### src/rtl/usr_access_reader.sv
// Reads a user-access register across a clock-domain boundary: synchronizes the
// primitive's CFGCLK/DATAVALID, locks on a stable value, decodes a timestamp and serves reads.
module usr_access_reader #(
  parameter int unsigned SYNC_STAGES = 2,
  parameter int unsigned MATCH_COUNT = 3,
  parameter int unsigned TIMEOUT     = 65535
) (
  input  logic        clk,
  input  logic        rstn,
  input  logic        cfgclk,
  input  logic        datavalid,
  input  logic [31:0] data,
  input  logic        clr,
  input  logic        rd_req,
  output logic        rd_ack,
  output logic [31:0] rd_data,
  output logic        valid,
  output logic        err,
  output logic [4:0]  ts_day,
  output logic [3:0]  ts_month,
  output logic [5:0]  ts_year,
  output logic [4:0]  ts_hour,
  output logic [5:0]  ts_min,
  output logic [5:0]  ts_sec
);

  localparam logic [3:0]  MatchTarget   = 4'(MATCH_COUNT);
  localparam logic [19:0] TimeoutTarget = 20'(TIMEOUT);

  typedef enum logic [1:0] {StIdle, StAcq, StLocked, StFault} state_e;

  state_e                 state_q, state_d;
  logic [SYNC_STAGES-1:0] cfg_sync_q, dv_sync_q;
  logic                   cfg_prev_q;
  logic [31:0]            cand_q, cand_d;
  logic [31:0]            capt_q, capt_d;
  logic [3:0]             match_q, match_d;
  logic [19:0]            to_q, to_d;
  logic                   valid_q, valid_d;
  logic                   err_q, err_d;
  logic                   armed_q, rd_ack_q;
  logic [31:0]            rd_data_q;

  logic cfg_s, dv_s, cfg_edge, qual, timeout_hit;
  logic [3:0] match_inc;

  assign cfg_s       = cfg_sync_q[SYNC_STAGES-1];
  assign dv_s        = dv_sync_q[SYNC_STAGES-1];
  assign cfg_edge    = cfg_s & ~cfg_prev_q;
  assign qual        = cfg_edge & dv_s;
  assign timeout_hit = (to_q >= TimeoutTarget);
  assign match_inc   = match_q + 4'd1;

  always_ff @(posedge clk or negedge rstn) begin
    if (!rstn) begin
      cfg_sync_q <= '0;
      dv_sync_q  <= '0;
      cfg_prev_q <= 1'b0;
    end else begin
      cfg_sync_q <= {cfg_sync_q[SYNC_STAGES-2:0], cfgclk};
      dv_sync_q  <= {dv_sync_q[SYNC_STAGES-2:0], datavalid};
      cfg_prev_q <= cfg_s;
    end
  end

  always_comb begin
    state_d = state_q;
    cand_d  = cand_q;
    capt_d  = capt_q;
    match_d = match_q;
    valid_d = valid_q;
    err_d   = err_q;
    if (cfg_edge) begin
      to_d = '0;
    end else begin
      to_d = (to_q == '1) ? to_q : to_q + 20'd1;
    end

    if (clr) begin
      state_d = StIdle;
      cand_d  = '0;
      capt_d  = '0;
      match_d = '0;
      to_d    = '0;
      valid_d = 1'b0;
      err_d   = 1'b0;
    end else begin
      unique case (state_q)
        StIdle: begin
          if (timeout_hit) begin
            state_d = StFault;
            err_d   = 1'b1;
          end else if (qual) begin
            cand_d  = data;
            match_d = 4'd1;
            if (MatchTarget == 4'd1) begin
              state_d = StLocked;
              capt_d  = data;
              valid_d = 1'b1;
            end else begin
              state_d = StAcq;
            end
          end
        end
        StAcq: begin
          if (timeout_hit) begin
            state_d = StFault;
            err_d   = 1'b1;
          end else if (qual) begin
            if (data == cand_q) begin
              match_d = match_inc;
              if (match_inc == MatchTarget) begin
                state_d = StLocked;
                capt_d  = cand_q;
                valid_d = 1'b1;
              end
            end else begin
              cand_d  = data;
              match_d = 4'd1;
            end
          end else if (cfg_edge) begin
            // Edge without DATAVALID means the primitive dropped its data: start over.
            state_d = StIdle;
            match_d = '0;
          end
        end
        StLocked: begin
          if (qual && (data != capt_q)) begin
            err_d = 1'b1;
          end
        end
        StFault: ;
        default: state_d = StIdle;
      endcase
    end
  end

  always_ff @(posedge clk or negedge rstn) begin
    if (!rstn) begin
      state_q <= StIdle;
      cand_q  <= '0;
      capt_q  <= '0;
      match_q <= '0;
      to_q    <= '0;
      valid_q <= 1'b0;
      err_q   <= 1'b0;
    end else begin
      state_q <= state_d;
      cand_q  <= cand_d;
      capt_q  <= capt_d;
      match_q <= match_d;
      to_q    <= to_d;
      valid_q <= valid_d;
      err_q   <= err_d;
    end
  end

  // Handshake is independent of clr so an ack in flight completes with pre-clear data.
  always_ff @(posedge clk or negedge rstn) begin
    if (!rstn) begin
      armed_q   <= 1'b1;
      rd_ack_q  <= 1'b0;
      rd_data_q <= '0;
    end else if (rd_req && armed_q) begin
      armed_q   <= 1'b0;
      rd_ack_q  <= 1'b1;
      rd_data_q <= valid_q ? capt_q : 32'h0;
    end else begin
      rd_ack_q <= 1'b0;
      if (!rd_req) begin
        armed_q <= 1'b1;
      end
    end
  end

  assign rd_ack   = rd_ack_q;
  assign rd_data  = rd_data_q;
  assign valid    = valid_q;
  assign err      = err_q;
  assign ts_day   = valid_q ? capt_q[31:27] : '0;
  assign ts_month = valid_q ? capt_q[26:23] : '0;
  assign ts_year  = valid_q ? capt_q[22:17] : '0;
  assign ts_hour  = valid_q ? capt_q[16:12] : '0;
  assign ts_min   = valid_q ? capt_q[11:6]  : '0;
  assign ts_sec   = valid_q ? capt_q[5:0]   : '0;

endmodule

### config.mk
export PLATFORM = ihp-sg13g2
export DESIGN_NAME = usr_access_reader
export DESIGN_NICKNAME = d
export VERILOG_FILES = /design/src/rtl/usr_access_reader.sv
export SDC_FILE = /design/constraint.sdc
export NUM_CORES = 1
export LEC_CHECK = 0
export BUFFER_PORTS_ARGS = -buffer_cell sg13g2_buf_2
export CAP_MARGIN = 20
export CORE_AREA = 25 25 263 242
export DETAILED_ROUTE_END_ITERATION = 8
export DIE_AREA = 0 0 288 267
export HOLD_SLACK_MARGIN = 0.05
export SETUP_SLACK_MARGIN = 0.5
export SYNTH_ARGS = -nofsm -noshare
export SYNTH_HDL_FRONTEND = slang
export SYNTH_SLANG_ARGS = --single-unit
### constraint.sdc
create_clock -name clk -period 1.7 [get_ports clk]
set_input_delay 0.17 -clock clk [delete_from_list [all_inputs] [get_ports clk]]
set_output_delay 0.17 -clock clk [all_outputs]
set_load 0.005 [all_outputs]
==> results of run 1 <==
==> final timing paths <==
path                                    startpoint  slack (ps)  depth (start not counted)                      end
setup / recovery             cand_q[4]$_DFFE_PN0P_         210                          9   cand_q[28]$_DFFE_PN0P_
min in group asynchronous                     rstn         100                          1   cand_q[27]$_DFFE_PN0P_
hold / removal                                 clr          80                          4   state_q[0]$_DFFE_PN0P_
setup reg to reg             cand_q[4]$_DFFE_PN0P_         210                          9   cand_q[28]$_DFFE_PN0P_
hold reg to reg            cfg_sync_q[0]$_DFF_PN0_         190                          0  cfg_sync_q[1]$_DFF_PN0_
max in group asynchronous                     rstn        1080                          3     to_q[13]$_DFFE_PN0P_
==> report_power, final <==
| part | internal, mW | switching [mW] |
|---|---|---|
| sequential | 4.22 | 0.0210 |
| combinational | 0.177 | 0.197 |
| clock | 2.79 | 1.16 |
==> state kept, by name, indices dropped and copies added, names as in the netlist, 2 cells and up <==
register / cells
match_q: 4
cand_q: 32
cfg_sync_q: 2
state_q: 2
rd_data: 32
dv_sync_q: 2
capt_q: 32
to_q: 20
==> layout make-up <==
cell class                      count  area, µm²
Fill cell                        3316      34500
Sequential cell                   131       6470
Multi-Input combinational cell    479       5580
Timing Repair Buffer              285       2940
Clock buffer                       49       1500
Inverter                            6       32.7
Clock inverter                      3       16.3
==> metrics by stage <==
| step | instance area (µm²) | util (%) |
|---|---|---|
| floorplan | 12600 | - |
| global placement | 13600 | 26.6 |
| detailed placement | 13600 | 26.6 |
| CTS | 16200 | 31.6 |
| global route | 16500 | 32.4 |
| finish | 16500 | 32.4 |
==> cells by family (layout without fill, tap and decap cells) <==
| kind of cell | count (synthesis) | in the layout | share of synthesized area [%] |
|---|---|---|---|
| buffers and inverters | 55 | 343 | 5.26 |
| flip-flops | 131 | 131 | 51.1 |
| XOR/XNOR | 78 | 78 | 9.02 |
| AO/OA/AOI/OAI | 85 | 85 | 6.28 |
| AND/OR/NAND/NOR | 250 | 250 | 18.7 |
| multiplexers | 66 | 66 | 9.57 |
==> critical path: stages (launching register included) <==
cell,delay [ps]
dfrbpq_1,210
xnor2_1,110
nand4_1,220
nor4_2,160
buf_2,120
and3_2,210
buf_1,110
buf_8,80
o21ai_1,50
a21oi_1,90
==> cells in the final DEF, fill, tap and decap left out, types with 2 or more instances in the layout <==
| master | netlist | final |
|---|---|---|
| buf_4 | 1 | 8 |
| and3_1 | 6 | 3 |
| xor2_1 | 44 | 44 |
| nor3_2 | 1 | 2 |
| nor2b_1 | 70 | 69 |
| dfrbpq_2 | 0 | 31 |
| nor4_1 | 10 | 5 |
| nand3b_1 | 2 | 2 |
| inv_1 | 6 | 9 |
| and2_2 | 0 | 4 |
| dfrbpq_1 | 131 | 100 |
| o21ai_1 | 37 | 37 |
| nor3_1 | 7 | 6 |
| mux2_1 | 64 | 64 |
| buf_16 | 3 | 18 |
| nor2_2 | 1 | 2 |
| and3_2 | 0 | 3 |
| nand2_2 | 1 | 7 |
| nor2_1 | 22 | 21 |
| a21oi_1 | 44 | 42 |
| xnor2_1 | 34 | 34 |
| nand4_1 | 17 | 17 |
| and2_1 | 35 | 31 |
| nand2_1 | 15 | 9 |
| nand2b_1 | 7 | 7 |
| a21oi_2 | 1 | 3 |
| nand3_1 | 47 | 47 |
| buf_2 | 10 | 133 |
| mux2_2 | 2 | 2 |
| nor4_2 | 3 | 8 |
| dlygate4sd3_1 | 0 | 35 |
| nor2b_2 | 1 | 2 |
| buf_1 | 23 | 96 |
| buf_8 | 5 | 44 |
==> metal layers <==
layer / vias up / track usage (%) / wire, µm
Metal1: 2965 / - / -
Metal5: - / 0 / 0
Metal3: 107 / 8.75 / 14100
Metal2: 2617 / 11.8 / 15300
Metal4: 0 / 0.197 / 786
==> repair_timing <==
| action | 4_1_cts | 5_1_grt |
|---|---|---|
| pin swaps | 33 | 56 |
| hold buffers | 35 | 0 |
| resized for setup | 41 | 59 |
| endpoints found under the setup margin | 117 | 109 |
| setup buffers | 34 | 23 |
| hold endpoints to repair | 35 | 0 |
==> results.txt, run 1 <==
Post-synthesis cell area: 0.0125 mm²
Antenna Violating Nets Remaining: 0
ANT cells: 0
Worst-path clk slew: 30 ps
DIE AREA: 0.0769 mm²
Library cells used by synthesis: 38
Pre-antenna DRT Iters: 4
Post-placement cell count: 809
Top cells by count, synth: dfrbpq_1, nor2b_1, mux2_1
Top-area cell type share of the netlist area: 51.1%
Worst EP required: 1940 ps
Final Hold Viols: 0
Die H: 267 µm
Root Buffer: buf_8
Yosys warns: 1
Data arrival, critical path: 1730 ps
Final Power: 8.58 mW
I/O Buffers: 104
Syn nets: 703
Critical Path Fanout Max: 5
Final Worst Setup Slack: 206 ps
Slew margin rel.: 87.8%
CORE AREA: 0.0511 mm²
TritonCTS clock tree: built
Hold WS: 81.6 ps
Cell count after synthesis: 665
Total CTS buffers: 49
Clock latency on the worst-skew pair: 380 ps
Final Instance Count excl. Fillers: 953
Max Buffers Root-to-Sink: 3
Drt wl/cell: 31.7 µm
Global-route wire length before repair: 44900 µm
#FFs+latches synth: 131
Startpoint types: flip-flop
Tap Cells: 0
Clock Skews: 17.8 ps
Failing checks: fanout limit
Routed Wire Length: 30200 µm
CTS Sinks: 131
Fin nets: 990
RSZ-0062 raised after global routing: yes
Pre-CTS WS: 96.1 ps
Top-count cell post-synth: dfrbpq_1
HPWL Detailed: 23000 µm
Io pins: 105
Status: finished, violations left
Layout area overhead: 31.9%
Synth area leaders: dfrbpq_1, mux2_1, xor2_1, nor2b_1, xnor2_1
Post-synth top area cell: dfrbpq_1
Worst Tran Pin Value: 305 ps
Largest net degree at the start of global routing: 17
Mean Syn Cell Area: 18.9 µm²
Setup TNS: 0 ps
Max-Cap Viols: 0
Vias: 5689
LEAKAGE: 2270 nW
Period utilization: 87.9%
Post-synth top flop: dfrbpq_1
Initial Util: 24.6%
Via/cell ratio: 5.97
Final Max Tran Viols: 0
CTS H-tree depth: 5
Worst min-delay path class: input pin to flip-flop
VDD IR max: 5.16 mV
Initial antenna violation count: 0
Gr ovfl total: 0
Layout cell share with drive strength beyond 1: 28.1%
Final setup vio count: 0
Fin crit period: 1490 ps
Die width: 288 µm
Global placement routability congestion: 0.519
Sequential element share of the synthesized area: 51.1%
Crit path capture type: flip-flop
# rows: 57
Number of global-route vias before repair: 6029
GRT Resource Usage Total: 5.12%
Fmax achieved: 0.669 GHz
Pins over their fanout limit: 1
Setup Crit Path Kind: flip-flop to flip-flop
DR iter-0 viols: 218
DRC errors left: 0
Pwr/cell area: 518 mW/mm²
(Power assumes the default switching activity.)
==> run 2: changes to the inputs <==
==> constraint.sdc (replaced) <==
create_clock -name clk -period 1.82 [get_ports clk]
set_input_delay 0.182 -clock clk [delete_from_list [all_inputs] [get_ports clk]]
set_output_delay 0.182 -clock clk [all_outputs]
set_load 0.005 [all_outputs]
==> results.txt, run 2 (synthesis results as in run 1) <==
Status: finished, violations left
Failing checks: fanout limit
Final Hold Viols: 0 (unchanged)
Global placement routability congestion: 0.516 (-0.60%)
Gate power share: 4.3% (about the same)
Clock share of power: 46.3% (+0.2 points)
Die width: 288 µm (unchanged)
Sequential share of power: 49.3% (-0.2 points)
Tap Cells: 0 (unchanged)
Worst Tran Pin Value: 317 ps (+12.3 ps)
Routed Wire Length: 30100 µm (-0.25%)
Final Instance Count excl. Fillers: 934 (-2.0%)
Sw frac: 16.4% (+0.32 points)
CTS H-tree depth: 5 (unchanged)
TritonCTS clock tree: built
Worst-path clk slew: 30 ps (about the same)
Fmax achieved: 0.632 GHz (-5.5%)
Antenna Violating Nets Remaining: 0 (unchanged)
Worst R2R Setup Slack: 240 ps (+30 ps)
Clock latency on the worst-skew pair: 370 ps (about the same)
Initial antenna violation count: 0 (unchanged)
Int Pwr: 6.71 mW (-6.6%)
Fin crit period: 1580 ps (+87.6 ps)
Layout area overhead: 30.9%
Via/cell ratio: 6.14 (+2.9%)
Metal3 WL post-DR: 14400 µm (+1.7%)
CP max-delay cell: nor4_2
GRT Resource Usage Total: 5.07% (-0.047 points)
DIE AREA: 0.0769 mm² (unchanged)
Data arrival, critical path: 1830 ps (+100 ps)
RSZ-0062 raised after global routing: yes
Hold WS: 138 ps (+56.8 ps)
Largest net degree at the start of global routing: 17 (unchanged)
Global-route wire length before repair: 44500 µm (-1.0%)
Vias: 5738 (+0.86%)
Io pins: 105 (unchanged)
Crit path capture type: flip-flop
Number of global-route vias before repair: 6056 (+0.45%)
Worst EP required: 2060 ps (+120 ps)
Drt wl/cell: 32.3 µm (+1.8%)
Root Buffer: buf_8
Max Buffers Root-to-Sink: 3 (unchanged)
HPWL Detailed: 22600 µm (-2.0%)
Delay of the slowest critical-path stage: 240 ps (+20 ps)
I/O Buffers: 104 (unchanged)
Gr ovfl total: 0 (unchanged)
Max-Cap Viols: 0 (unchanged)
Initial Util: 24.6% (unchanged)
LEAKAGE: 2290 nW (+0.91%)
WL Metal2: 14700 µm (-3.8%)
Setup Crit Path Kind: flip-flop to flip-flop
CP Cell Sequence: xnor2_1 > nand4_1 > nor4_2 > and2_1 > and3_2 > buf_8 > buf_1 > mux2_1
Slew margin rel.: 87.3% (-0.49 points)
Final Max Tran Viols: 0 (unchanged)
Metal4 Wirelength: 1000 µm (+27%)
Fin util: 32.1% (-0.25 points)
Filler cell count: 3255 (-1.8%)
Total CTS buffers: 49 (unchanged)
Post-placement cell count: 801 (-0.99%)
# rows: 57 (unchanged)
Die H: 267 µm (unchanged)
Final setup vio count: 0 (unchanged)
Most common cell after layout, fill and taps aside: buf_2
Pins over their fanout limit: 1 (unchanged)
Startpoint types: flip-flop
Fin nets: 971 (-1.9%)
Clock Skews: 12.1 ps (-5.78 ps)
CORE AREA: 0.0511 mm² (unchanged)
Period utilization: 86.9% (-0.98 points)
Worst min-delay path class: input pin to flip-flop
DR iter-0 viols: 290 (+33%)
Pre-antenna DRT Iters: 4 (unchanged)
VDD IR max: 5.08 mV (-1.6%)
Setup TNS: 0 ps (unchanged)
ANT cells: 0 (unchanged)
Sw Pwr: 1.32 mW (-4.4%)
Pwr/cell area: 489 mW/mm² (-5.6%)
Most frequent cells in the layout: buf_2, dfrbpq_1, buf_1, nor2b_1, mux2_1
DRC errors left: 0 (unchanged)
Final Power: 8.04 mW (-6.3%)
CTS Sinks: 131 (unchanged)
Critical Path Fanout Max: 8 (+3)
Layout cell share with drive strength beyond 1: 24.5% (-3.6 points)
[run 2: changes by cell type in the layout (fill, tap and decap cells not counted), sizes merged]
cell  change
buf      -19
[run 2: metal layers]
| layer | share of wire [%] | track usage, % |
|---|---|---|
| Metal2 | 49 | 11.5 |
| Metal3 | 48 | 8.85 |
| Metal4 | 3.3 | 0.137 |
| Metal5 | 0.17 | 0 |
[run 2: final timing paths]
kind	depth (start not counted)	start	end
min reg2reg	0	cfg_sync_q[0]$_DFF_PN0_	cfg_sync_q[1]$_DFF_PN0_
min	4	clr	state_q[0]$_DFFE_PN0P_
max in group asynchronous	3	rstn	rd_data[25]$_DFFE_PN0P_
min in group asynchronous	2	rstn	cand_q[6]$_DFFE_PN0P_
max reg2reg	8	cand_q[6]$_DFFE_PN0P_	capt_q[24]$_DFFE_PN0P_
max	8	cand_q[6]$_DFFE_PN0P_	capt_q[24]$_DFFE_PN0P_
[run 2: power groups by stage]
stage               sequential, mW  combinational [mW]  clock, mW
floorplan                     3.99               0.150          0
global placement              3.99               0.287          0
detailed placement            3.99               0.289          0
CTS                           3.96               0.341       3.76
global route                  3.96               0.376       3.91
finish                        3.96               0.349       3.72
[run 2: worst max-delay path: cells and delay by family, from the launching register on]
| family | cells | cell delay [ps] |
|---|---|---|
| xor+xnor | 1 | 160 |
| buf+inv | 2 | 180 |
| flops | 1 | 190 |
| mux | 1 | 160 |
| simple gates | 4 | 760 |
[run 2: final cells by class]
class                           count  area [µm²]  share of cell area (%)
Sequential cell                   131        6450                    39.3
Inverter                            6        32.7                   0.199
Timing Repair Buffer              266        2900                    17.6
Clock inverter                      3        16.3                  0.0994
Clock buffer                       49        1500                    9.16
Multi-Input combinational cell    479        5520                    33.6
[run 2: per-stage QoR]
| step | cell area, µm² | setup slack (ps) |
|---|---|---|
| CTS | 16200 | 280 |
| detailed placement | 13500 | 40.5 |
| finish | 16400 | 238 |
| floorplan | 12500 | 433 |
| global placement | 13500 | 94.0 |
| global route | 16400 | 209 |
[run 2: repair_timing]
action,CTS,global route
pin swaps,39,28
resized for setup,51,23
endpoints found under the hold margin,35,0
hold buffers,35,0
setup endpoints to repair,87,91
setup buffers,26,20
==> run 3: changes to the inputs <==
==> constraint.sdc (replaced) <==
create_clock -name clk -period 1.82 [get_ports clk]
set_input_delay 0.273 -clock clk [delete_from_list [all_inputs] [get_ports clk]]
set_output_delay 0.273 -clock clk [all_outputs]
set_load 0.005 [all_outputs]
==> results.txt, run 3 (synthesis results as in run 1) <==
DRC errors left: 0 (unchanged)
Global placement routability congestion: 0.512 (-0.76%)
ANT cells: 0 (unchanged)
Sequential share of power: 49.8% (+0.5 points)
Gate power share: 3.8% (-0.5 points)
RSZ-0062 raised after global routing: yes
Startpoint types: flip-flop
Die width: 288 µm (unchanged)
Drt wl/cell: 32.1 µm (-0.52%)
Fmax achieved: 0.663 GHz (+4.9%)
Global-route wire length before repair: 43100 µm (-3.1%)
Worst-path clk slew: 20 ps (about the same)
Crit path capture type: flip-flop
Min-Delay Endpoint: cand_q[6]$_DFFE_PN0P_
VDD IR max: 6.51 mV (+28%)
LEAKAGE: 2290 nW (about the same)
Max-Cap Viols: 0 (unchanged)
Hold WS: 109 ps (-29.5 ps)
Initial antenna violation count: 0 (unchanged)
Setup Crit Path Kind: flip-flop to flip-flop
HPWL Detailed: 22600 µm (about the same)
I/O Buffers: 104 (unchanged)
Area after DPL: 0.0136 mm² (+0.48%)
Fin nets: 957 (-1.4%)
Pwr/cell area: 490 mW/mm² (about the same)
Critical Path Fanout Max: 8 (unchanged)
Post-placement cell count: 809 (+1.0%)
Worst R2R Setup Slack: 310 ps (+70 ps)
Max Buffers Root-to-Sink: 3 (unchanged)
Gr ovfl total: 0 (unchanged)
Register area: 0.00646 mm² (+0.11%)
Slew margin rel.: 87.6% (+0.25 points)
TritonCTS clock tree: built
CTS H-tree depth: 5 (unchanged)
Pins over their fanout limit: 1 (unchanged)
Tap Cells: 0 (unchanged)
Fin area: 0.0162 mm² (-1.1%)
Die H: 267 µm (unchanged)
Worst EP required: 2070 ps (about the same)
Layout cell share with drive strength beyond 1: 27.5% (+3.0 points)
Via/cell ratio: 6.14 (-0.12%)
Hold path depth: 3 (-1)
Root Buffer: buf_8
Multi-input logic area: 0.00553 mm² (about the same)
Final Instance Count excl. Fillers: 920 (-1.5%)
Int Pwr: 6.68 mW (-0.53%)
Sw frac: 16.1% (-0.38 points)
Vias: 5645 (-1.6%)
# rows: 57 (unchanged)
Worst Tran Pin Value: 311 ps (-6.31 ps)
Final Power: 7.96 mW (-0.98%)
Reg2reg end: capt_q[26]$_DFFE_PN0P_
Sw Pwr: 1.28 mW (-3.3%)
Layout area overhead: 29.5%
CORE AREA: 0.0511 mm² (unchanged)
GRT Resource Usage Total: 4.91% (-0.16 points)
Io pins: 105 (unchanged)
Pre-antenna DRT Iters: 4 (unchanged)
Data arrival, critical path: 1750 ps (-80 ps)
WL Metal2: 14400 µm (-1.8%)
Worst Reg2Reg Path Length in Cells: 8 (unchanged)
Clock Skews: 13.1 ps (+1.02 ps)
Clock latency on the worst-skew pair: 370 ps (about the same)
Most common cell after layout, fill and taps aside: buf_2
Routed Wire Length: 29500 µm (-2.0%)
Largest net degree at the start of global routing: 17 (unchanged)
Fin crit period: 1510 ps (-73.7 ps)
Final Hold Viols: 0 (unchanged)
Status: finished, violations left
Filler cell count: 3311 (+1.7%)
Final Max Tran Viols: 0 (unchanged)
Initial Util: 24.6% (unchanged)
Clock share of power: 46.4% (about the same)
Metal3 WL post-DR: 14000 µm (-2.4%)
Worst R2R Start: cand_q[10]$_DFFE_PN0P_
Most frequent cells in the layout: buf_2, dfrbpq_1, buf_1, nor2b_1, mux2_1
Total CTS buffers: 49 (unchanged)
Setup TNS: 0 ps (unchanged)
Worst min-delay path class: input pin to flip-flop
Number of global-route vias before repair: 5992 (-1.1%)
Period utilization: 82.9% (-4.0 points)
CTS Sinks: 131 (unchanged)
DR iter-0 viols: 325 (+12%)
Hold Crit Start: data[6]
DIE AREA: 0.0769 mm² (unchanged)
Metal4 Wirelength: 1070 µm (+6.3%)
Final setup vio count: 0 (unchanged)
Antenna Violating Nets Remaining: 0 (unchanged)
Failing checks: fanout limit
==> run 3: changes by cell type in the layout (fill, tap and decap cells not counted), moves of 2 or more <==
cell           change
buf_1              +2
buf_16             +6
buf_2             +11
buf_4              +3
buf_8              -4
dfrbpq_1           -4
dfrbpq_2           +4
dlygate4sd3_1     -32
nand2_1            -5
nand2_2            +5
==> run 3: cell type report <==
class	count	share of cell area [%]
repair buffers	252	16.7
inverters	6	0.201
multi-input cells	479	34.0
clock buffers	49	9.26
clock inverters	3	0.100
flip-flops and latches	131	39.7
==> run 3: per-stage QoR <==
stage / setup WS, ps / utilization (%)
6_report: 312 / 31.8
5_1_grt: 259 / 31.8
4_1_cts: 407 / 30.7
3_5_place_dp: 116 / 26.6
3_3_place_gp: 147 / 26.6
2_1_floorplan: 353 / -
==> run 3: power by group through the flow <==
stage          clock, mW  sequential, mW  combinational, mW
6_report            3.69            3.97              0.303
5_1_grt             3.90            3.97              0.330
4_1_cts             3.74            3.96              0.299
3_5_place_dp           0            3.99              0.290
3_3_place_gp           0            3.99              0.288
2_1_floorplan          0            3.99              0.150
==> run 3: what timing repair did <==
action,in CTS,in global routing
pin swaps,59,39
gates resized for setup,55,50
endpoints found under the hold margin,3,0
setup endpoints to repair,108,107
hold buffers,3,0
setup buffers,30,26
==> run 3: worst max path at each step <==
stage | cells after the start | start | slack, ps | endpoint
3_3_place_gp | 9 | data[5] | 150 | capt_q[6]$_DFFE_PN0P_
2_1_floorplan | 9 | data[2] | 350 | capt_q[0]$_DFFE_PN0P_
5_1_grt | 9 | cand_q[3]$_DFFE_PN0P_ | 260 | cand_q[16]$_DFFE_PN0P_
4_1_cts | 9 | cand_q[6]$_DFFE_PN0P_ | 410 | cand_q[16]$_DFFE_PN0P_
6_report | 8 | cand_q[10]$_DFFE_PN0P_ | 310 | capt_q[26]$_DFFE_PN0P_
3_5_place_dp | 9 | data[5] | 120 | capt_q[9]$_DFFE_PN0P_
==> run 3: worst max-delay path, cell delays in order (launching register included) <==
cell,delay (ps)
dfrbpq_1,210
xnor2_1,140
nand4_1,160
nor4_2,200
and2_1,140
and3_2,190
buf_16,110
buf_16,80
mux2_1,160
==> run 3: routing by layer <==
metal / global-route usage (%) / vias to the layer above / share of wire, %
Metal5: 0 / - / 0
Metal4: 0.219 / 0 / 3.6
Metal3: 8.66 / 129 / 48
Metal2: 11.0 / 2626 / 49
Metal1: - / 2890 / -
